--- config.mk ---
export PLATFORM = asap7
export DESIGN_NAME = chess_turn_ctrl
export DESIGN_NICKNAME = d
export VERILOG_FILES = /design/src/rtl/chess_pkg.sv /design/src/rtl/btn_edge.sv /design/src/rtl/chess_turn_ctrl.sv
export SDC_FILE = /design/constraint.sdc
export NUM_CORES = 1
export LEC_CHECK = 0
export ABC_AREA = 1
export BUFFER_PORTS_ARGS = -buffer_cell BUFx2_ASAP7_75t_R
export CAP_MARGIN = 20
export CORE_MARGIN = 1.2
export CORE_UTILIZATION = 60
export CORNER = TC
export CTS_CLUSTER_DIAMETER = 40
export DETAILED_ROUTE_END_ITERATION = 7
export PLACE_DENSITY = 0.95
export SLEW_MARGIN = 20
export SYNTH_ARGS = -nofsm -noshare
export SYNTH_HDL_FRONTEND = slang
export SYNTH_SLANG_ARGS = --single-unit
--- constraint.sdc ---
# times in ps, capacitances in fF
create_clock -name clk -period 650 [get_ports clk]
set_input_delay 32.5 -clock clk [delete_from_list [all_inputs] [get_ports clk]]
set_output_delay 32.5 -clock clk [all_outputs]
set_load 2 [all_outputs]
--- src/rtl/chess_pkg.sv ---
// Shared definitions for the chess clock turn controller: state encoding and
// default widths.
package chess_pkg;

    typedef enum logic [2:0] {
        ST_SETUP = 3'd0,
        ST_RUN1  = 3'd1,
        ST_RUN2  = 3'd2,
        ST_PAUSE = 3'd3,
        ST_FLAG  = 3'd4
    } state_e;

    localparam int unsigned MOVE_W_DEF  = 10;
    localparam int unsigned INC_W_DEF   = 6;
    localparam int unsigned INC_SEC_DEF = 5;

endpackage

--- src/rtl/btn_edge.sv ---
// Rising-edge detector for a debounced level: one-cycle event when the level
// is high and was low on the previous clock.
module btn_edge (
    input  logic clk,
    input  logic rst_n,
    input  logic btn,
    output logic rise
);

    logic prev_q;

    always_ff @(posedge clk or negedge rst_n) begin
        if (!rst_n) begin
            prev_q <= 1'b0;
        end else begin
            prev_q <= btn;
        end
    end

    assign rise = btn & ~prev_q;

endmodule

--- src/rtl/chess_turn_ctrl.sv ---
// Chess clock game sequencer: runs at most one player timer, latches time-out
// flags, counts full moves. Define FISCHER_INC_EN for per-move increment strobes.
module chess_turn_ctrl
    import chess_pkg::*;
#(
    parameter int unsigned MOVE_W  = MOVE_W_DEF,
    parameter int unsigned INC_W   = INC_W_DEF,
    parameter int unsigned INC_SEC = INC_SEC_DEF
) (
    input  logic              clk,
    input  logic              rst_n,
    input  logic              btn_p1,
    input  logic              btn_p2,
    input  logic              btn_pause,
    input  logic              btn_sel,
    input  logic              new_game,
    input  logic              p1_zero,
    input  logic              p2_zero,
    output logic              en1,
    output logic              en2,
    output logic              setup_on1,
    output logic              setup_on2,
    output logic              flag1,
    output logic              flag2,
    output logic [MOVE_W-1:0] move_cnt,
    output logic [2:0]        state_o,
    output logic              inc_req1,
    output logic              inc_req2,
    output logic [INC_W-1:0]  inc_val
);

    logic ev_p1, ev_p2, ev_pause, ev_sel;

    btn_edge u_edge_p1 (.clk(clk), .rst_n(rst_n), .btn(btn_p1), .rise(ev_p1));
    btn_edge u_edge_p2 (.clk(clk), .rst_n(rst_n), .btn(btn_p2), .rise(ev_p2));
    btn_edge u_edge_pause (.clk(clk), .rst_n(rst_n), .btn(btn_pause), .rise(ev_pause));
    btn_edge u_edge_sel (.clk(clk), .rst_n(rst_n), .btn(btn_sel), .rise(ev_sel));

    state_e            state_q, state_d;
    state_e            resume_q, resume_d;
    logic              sel_q, sel_d;
    logic              flag1_q, flag1_d;
    logic              flag2_q, flag2_d;
    logic [MOVE_W-1:0] cnt_q, cnt_d;
    logic              en1_q, en2_q, son1_q, son2_q;

    always_comb begin
        state_d  = state_q;
        resume_d = resume_q;
        sel_d    = sel_q;
        flag1_d  = flag1_q;
        flag2_d  = flag2_q;
        cnt_d    = cnt_q;
        if (new_game) begin
            state_d = ST_SETUP;
            sel_d   = 1'b0;
            flag1_d = 1'b0;
            flag2_d = 1'b0;
            cnt_d   = '0;
        end else begin
            case (state_q)
                ST_SETUP: begin
                    if (ev_sel) sel_d = ~sel_q;
                    if (ev_p2) state_d = ST_RUN1;
                    else if (ev_p1) state_d = ST_RUN2;
                end
                // Own time-out outranks any button pressed in the same cycle.
                ST_RUN1: begin
                    if (p1_zero) begin
                        state_d = ST_FLAG;
                        flag1_d = 1'b1;
                    end else if (ev_p1) begin
                        state_d = ST_RUN2;
                    end else if (ev_pause) begin
                        state_d  = ST_PAUSE;
                        resume_d = ST_RUN1;
                    end
                end
                ST_RUN2: begin
                    if (p2_zero) begin
                        state_d = ST_FLAG;
                        flag2_d = 1'b1;
                    end else if (ev_p2) begin
                        state_d = ST_RUN1;
                        if (cnt_q != {MOVE_W{1'b1}}) cnt_d = cnt_q + MOVE_W'(1);
                    end else if (ev_pause) begin
                        state_d  = ST_PAUSE;
                        resume_d = ST_RUN2;
                    end
                end
                ST_PAUSE: begin
                    if (ev_pause) state_d = resume_q;
                end
                ST_FLAG: ;
                default: state_d = ST_SETUP;
            endcase
        end
    end

    always_ff @(posedge clk or negedge rst_n) begin
        if (!rst_n) begin
            state_q  <= ST_SETUP;
            resume_q <= ST_RUN1;
            sel_q    <= 1'b0;
            flag1_q  <= 1'b0;
            flag2_q  <= 1'b0;
            cnt_q    <= '0;
            en1_q    <= 1'b0;
            en2_q    <= 1'b0;
            son1_q   <= 1'b1;
            son2_q   <= 1'b0;
        end else begin
            state_q  <= state_d;
            resume_q <= resume_d;
            sel_q    <= sel_d;
            flag1_q  <= flag1_d;
            flag2_q  <= flag2_d;
            cnt_q    <= cnt_d;
            en1_q    <= (state_d == ST_RUN1);
            en2_q    <= (state_d == ST_RUN2);
            son1_q   <= (state_d == ST_SETUP) & ~sel_d;
            son2_q   <= (state_d == ST_SETUP) & sel_d;
        end
    end

    assign en1       = en1_q;
    assign en2       = en2_q;
    assign setup_on1 = son1_q;
    assign setup_on2 = son2_q;
    assign flag1     = flag1_q;
    assign flag2     = flag2_q;
    assign move_cnt  = cnt_q;
    assign state_o   = state_q;

`ifdef FISCHER_INC_EN
    logic inc1_q, inc2_q;

    // Strobe only on a genuine hand-over: time-out and new_game both suppress it.
    always_ff @(posedge clk or negedge rst_n) begin
        if (!rst_n) begin
            inc1_q <= 1'b0;
            inc2_q <= 1'b0;
        end else begin
            inc1_q <= !new_game && (state_q == ST_RUN1) && !p1_zero && ev_p1;
            inc2_q <= !new_game && (state_q == ST_RUN2) && !p2_zero && ev_p2;
        end
    end

    assign inc_req1 = inc1_q;
    assign inc_req2 = inc2_q;
    assign inc_val  = INC_W'(INC_SEC);
`else
    assign inc_req1 = 1'b0;
    assign inc_req2 = 1'b0;
    assign inc_val  = '0;
`endif

endmodule

==> results of run 1 <==
## per-stage QoR
stage | hold WS (ps) | total power [mW]
after CTS | 3.767 | 0.06967
after global routing | 4.052 | 0.07213
after global placement | 38.77 | 0.05124
after floorplan | 5.832 | 0.04814
final | 4.891 | 0.06951
after detailed placement | 38.95 | 0.05153
## Yosys cell counts (2+ instances only)
library cell / number / area [sq um]
AND3x1: 11 / 0.9623
INVx2: 6 / 0.3499
INVx3: 2 / 0.1458
XOR2x2: 2 / 0.3208
AO21x1: 6 / 0.5249
BUFx2: 11 / 0.8019
INVx1: 25 / 1.094
OA21x2: 4 / 0.4082
NOR3x1: 5 / 0.8019
OAI21x1: 11 / 1.283
NOR2x1: 10 / 0.8748
NAND2x1: 13 / 1.137
NAND3x2: 2 / 0.5832
NAND3x1: 5 / 0.8019
AND2x2: 6 / 0.5249
AOI21x1: 9 / 1.050
DFFASRHQNx1: 26 / 9.856
## metal layers
| layer | global-route usage (%) | wire [um] | vias up |
|---|---|---|---|
| M7 | 0 | 0 | - |
| M6 | 0 | 0 | 0 |
| M5 | 2.870 | 21 | 0 |
| M4 | 2.270 | 40 | 25 |
| M3 | 14.58 | 205 | 100 |
| M2 | 14.48 | 140 | 852 |
| M1 | - | - | 601 |
## worst max-delay path by stage
stage	slack, ps	cells after the start	start	to
floorplan	370	8	move_cnt[1]	move_cnt[1]
global placement	352	8	move_cnt[0]	move_cnt[0]
detailed placement	342	8	move_cnt[0]	move_cnt[0]
CTS	341	8	move_cnt[0]	move_cnt[0]
global route	328	8	move_cnt[0]	move_cnt[3]
finish	341	8	move_cnt[0]	move_cnt[0]
## cell type report
| type | instances | area share (%) |
|---|---|---|
| sequential | 26 | 35.43 |
| clock buffer | 3 | 0.7862 |
| inverter | 34 | 6.237 |
| multi-input combinational | 93 | 38.16 |
| timing repair buffer | 36 | 9.434 |
| tie | 34 | 5.346 |
| tap | 44 | 4.612 |
## cells by family after synthesis
| group | synth area share, % |
|---|---|
| AND/OR/NAND/NOR | 28.98 |
| other | 0.3764 |
| buffers and inverters | 11.54 |
| AO/OA/AOI/OAI | 15.31 |
| XOR/XNOR | 1.380 |
| flip-flops | 42.41 |
## state kept, by name, indices dropped and copies added, names as in the netlist
register / cells
u_edge_pause.prev_q: 1
sel_q: 1
state_o: 3
en2: 1
setup_on2: 1
u_edge_sel.prev_q: 1
move_cnt: 10
flag1: 1
u_edge_p1.prev_q: 1
u_edge_p2.prev_q: 1
flag2: 1
en1: 1
resume_q: 2
setup_on1: 1
## timing repair
item	4_1_cts	5_1_grt
hold buffers	9	0
setup endpoints to repair	0	0
hold endpoints to repair	28	0
resized for setup	0	0
## power by group
group	switching [mW]	internal, mW
clock network	0.0133	0.00486
registers	0.00148	0.0326
logic	0.0109	0.00642
==> results.yml, run 1 <==
place:
  gp_congestion: 0.4799
  dp_cells: 258
  dp_hpwl_um: 312.9
  place_ws_ps: 342.2
  port_buffers: 27
  dpl-instance-area_sq_um: 26.94
cells_and_area:
  final_area_sq_um: 27.82
  layout_common_cells: "BUFx2, DFFASRHQNx1, TIEHIx1"
  fin_nets: 237
  multi_input_area_sq_um: 10.61
  final_common_cell: "BUFx2"
  instances_no_fill: 270
  syn_to_final_growth_pct: 19.70
  drive_gt1_share_pct: 29.20
  diodes: 0
  fin_util_pct: 76.08
  fill_cells: 190
  seq_area_sq_um: 9.856
worst_hold_path:
  min_from: "new_game"
  hold_class: "in -> reg"
  hold_end: "move_cnt[2]"
  whs_path_depth: 2
power_and_ir_drop:
  ir_drop_uv: 1240
  p_leak_nw: 19.06
  p_per_area_nw_per_um2: 2499
sta:
  finalSetupTns_ps: 0
  fin_crit_sh_pct: 47.56
  worst_slew_pin_slew_ps: 146.3
  rsz0062_at_grt: "false"
  slew_violations: 0
  hold_viol: 0
  clock_skew_ps: 4.315
  relSlewSlack_pct: 54.28
  fin_crit_ps: 309.1
  layout_setup_ws_ps: 340.9
  final-setup-viol-count: 0
  fmax_mhz: 3235
clock_network:
  clk_latency_ps: 49
  clk_pin_slew_ps: 41
  ctsRootBufferMaster: "BUFx2"
  cts_buffers: 3
  h-tree-depth: 1
  postCtsSetupBuffers: 0
  cts.sink_count: 26
  cts_tree: "built"
  clk_path_buf_depth: 2
worst_setup_path:
  cp_slowest_cell: "DFFASRHQNx1"
  cp_cell_sequence: "NOR2x2 -> NAND3x2 -> NOR3x2 -> NAND3x2 -> NOR2x1 -> AOI21x1 -> NOR2x1 -> NOR2x1"
  rrSetupSlack_ps: 341
  worst_path_most_repeated_cell: "NOR2x1"
  start_kind: "flop"
  path_class: "reg -> reg"
  crit_fanout: 8
  cp_num_buf_inv: 0
  cpLargestDelayFamily: "simple AND/OR/NAND/NOR gates"
  critPathMaxStageDelay_ps: 93
  endpoint_kind: "flop"
  cp_data_arrival_time_ps: 345
  reg2reg_from: "move_cnt[0]"
  ff2ff_path_depth: 8
  required_ps: 686
  r2r-end: "move_cnt[0]"
yosys:
  ys_ff_latch: 26
  syn-cell-area_sq_um: 23.24
  yosysUniqueCellTypes: 30
  ys_warn_count: 1
  synth_cells: 167
  avgSynthCellArea_sq_um: 0.1392
  seq_area_frac_synth_pct: 42.41
  async_flop_share_pct: 100.0
  synth_ff_type: "DFFASRHQNx1"
global_route:
  grt_max_degree: 27
  grt_overflow: 0
  grt_usage_pct: 7.020
  grt_pass1_wl_um: 694
  first_global_vias: 1589
detailed_routing:
  drt_iter0_markers: 24
  vias_per_cell: 5.844
  wl_um: 409
  drc: 0
  num_vias: 1578
  routedWlPerCell_um: 1.515
  drt_first_pass_iters: 2
  ant_nets: 0
floorplan:
  ios: 36
  dieArea_sq_um: 74.36
  die_w_um: 8.623
  die_h_um: 8.623
  core_sq_um: 36.57
  start_util_pct: 63.56
  rows: 22
run:
  drv_cap: 0
outcome:
  status: "finished clean"
Power figures use the tool's default switching activity.
==> inputs of run 2 (changes only) <==
--- a/config.mk
+++ b/config.mk
@@ -9,11 +9,11 @@
 export BUFFER_PORTS_ARGS = -buffer_cell BUFx2_ASAP7_75t_R
 export CAP_MARGIN = 20
 export CORE_MARGIN = 1.2
-export CORE_UTILIZATION = 60
+export CORE_UTILIZATION = 55
 export CORNER = TC
 export CTS_CLUSTER_DIAMETER = 40
 export DETAILED_ROUTE_END_ITERATION = 7
-export PLACE_DENSITY = 0.95
+export PLACE_DENSITY = 0.9
 export SLEW_MARGIN = 20
 export SYNTH_ARGS = -nofsm -noshare
 export SYNTH_HDL_FRONTEND = slang
==> constraint.sdc (replaced) <==
# times in ps, capacitances in fF
create_clock -name clk -period 300 [get_ports clk]
set_input_delay 15 -clock clk [delete_from_list [all_inputs] [get_ports clk]]
set_output_delay 15 -clock clk [all_outputs]
set_load 2 [all_outputs]
==> results.yml, run 2 (synthesis gave the netlist of run 1 again) <==
outcome:
  status: "finished clean"
place:
  port_buffers: 27
  place_ws_ps: 9.300
  gp_congestion: 0.4787
  dp_hpwl_um: 320.1
worst_setup_path:
  ff2ff_path_depth: 8
  worstSetupPathDepth: 8
  cp_cell_sequence: "BUFx3 -> NOR3x1 -> NAND3x1 -> NOR3x1 -> NAND3x1 -> OAI21x1 -> NAND2x1 -> AOI21x1"
  cp_data_arrival_time_ps: 320
  rrSetupSlack_ps: 15
  cp_slowest_cell: "DFFASRHQNx1"
  cp-endpoint: "move_cnt[1]"
  path_class: "reg -> reg"
  endpoint_kind: "flop"
  r2r-end: "move_cnt[1]"
  crit_fanout: 8
  start_kind: "flop"
  crit_start: "move_cnt[1]"
  critPathMaxStageDelay_ps: 77
  reg2reg_from: "move_cnt[1]"
  cpLargestDelayFamily: "simple AND/OR/NAND/NOR gates"
  cp_num_buf_inv: 1
  required_ps: 335
detailed_routing:
  ant_nets: 0
  routedWlPerCell_um: 1.503
  drt_iter0_markers: 38
  vias_per_cell: 5.773
  drc: 0
  wl_um: 430
  num_vias: 1651
  drt_first_pass_iters: 2
sta:
  fin_crit_sh_pct: 95.00
  finalSetupTns_ps: 0
  fin_crit_ps: 285.0
  rsz0062_at_grt: "false"
  layout_setup_ws_ps: 14.99
  slew_violations: 0
  clock_skew_ps: 4.347
  final-setup-viol-count: 0
  relSlewSlack_pct: 67.72
  hold_viol: 0
  worst_slew_pin_slew_ps: 103.3
  whs_ps: 2.004
  fmax_mhz: 3509
cells_and_area:
  drive_gt1_share_pct: 33.33
  fin_nets: 251
  largest_reg_flops: 10
  layout_common_cells: "BUFx2, DFFASRHQNx1, TIEHIx1"
  syn_to_final_growth_pct: 24.90
  final_common_cell: "BUFx2"
  fin_util_pct: 72.74
  diodes: 0
floorplan:
  ios: 36
  die_h_um: 8.900
  start_util_pct: 58.24
  rows: 23
  die_w_um: 8.900
  core_sq_um: 39.91
  dieArea_sq_um: 79.21
global_route:
  top_usage_layer: "M2"
  grt_use_m4_pct: 2.468
  use_m3_pct: 13.64
  grt_overflow: 0
  grt_util_m2_pct: 15.28
  grt_pass1_wl_um: 701
  grt_usage_pct: 6.815
  first_global_vias: 1563
  grt_max_degree: 25
clock_network:
  clk_path_buf_depth: 2
  ctsRootBufferMaster: "BUFx2"
  cts_tree: "built"
  clk_pin_slew_ps: 42
  cts_buffers: 3
  h-tree-depth: 1
  clk_latency_ps: 50
  cts.sink_count: 26
worst_hold_path:
  min_from: "p2_zero"
  hold_class: "in -> reg"
power_and_ir_drop:
  p_per_area_nw_per_um2: 5294
  ir_drop_uv: 2947
  p_leak_nw: 20.76
run:
  drv_cap: 0
## run 2: worst register-to-register path, stage by stage (launching register included)
cell and delay [ps]:
DFFASRHQNx1 77, BUFx3 30, NOR3x1 15, NAND3x1 21, NOR3x1 20, NAND3x1 17, OAI21x1 53, NAND2x1 23
AOI21x1 15
## run 2: layout make-up
cell class	count	area, sq um
fill	200	10.88
multi-input combinational	93	10.61
timing repair buffer	50	3.776
sequential	26	9.856
clock buffer	3	0.2187
tap	46	1.341
inverter	34	1.735
tie	34	1.487
## run 2: layer usage
layer | vias up | wire length (um)
M2 | 882 | 160
M3 | 120 | 205
M6 | 0 | 0
M7 | - | 0
M1 | 629 | -
M5 | 0 | 16
M4 | 20 | 48
## run 2: how the worst min path moves through the flow
stage | endpoint | slack [ps] | cells past startpoint
2_1_floorplan | resume_q[0] | -12 | 0
3_3_place_gp | u_edge_sel.prev_q | 21 | 1
3_5_place_dp | u_edge_p2.prev_q | 22 | 1
4_1_cts | flag2 | 2 | 3
5_1_grt | flag2 | 0.7 | 3
6_report | flag2 | 2 | 3
## run 2: metrics by stage
step | total power, mW | instances | area (sq um)
CTS | 0.1536 | 285 | 28.88
detailed placement | 0.1122 | 264 | 27.35
finish | 0.1537 | 286 | 29.03
floorplan | 0.1043 | 199 | 24.64
global route | 0.1588 | 286 | 29.03
global placement | 0.1116 | 264 | 27.35
## run 2: repair_timing
| item | CTS | global route |
|---|---|---|
| setup buffers | 0 | 1 |
| setup endpoints to repair | 0 | 8 |
| hold endpoints to repair | 36 | 0 |
| resized for setup | 0 | 0 |
| hold buffers | 18 | 0 |
## run 2: power by group
group / internal [mW] / total [mW] / switching, mW
Sequential: 0.0706 / 0.0736 / 0.00296
Clock: 0.0105 / 0.0395 / 0.0290
Combinational: 0.0160 / 0.0406 / 0.0246
Total: 0.0971 / 0.154 / 0.0565
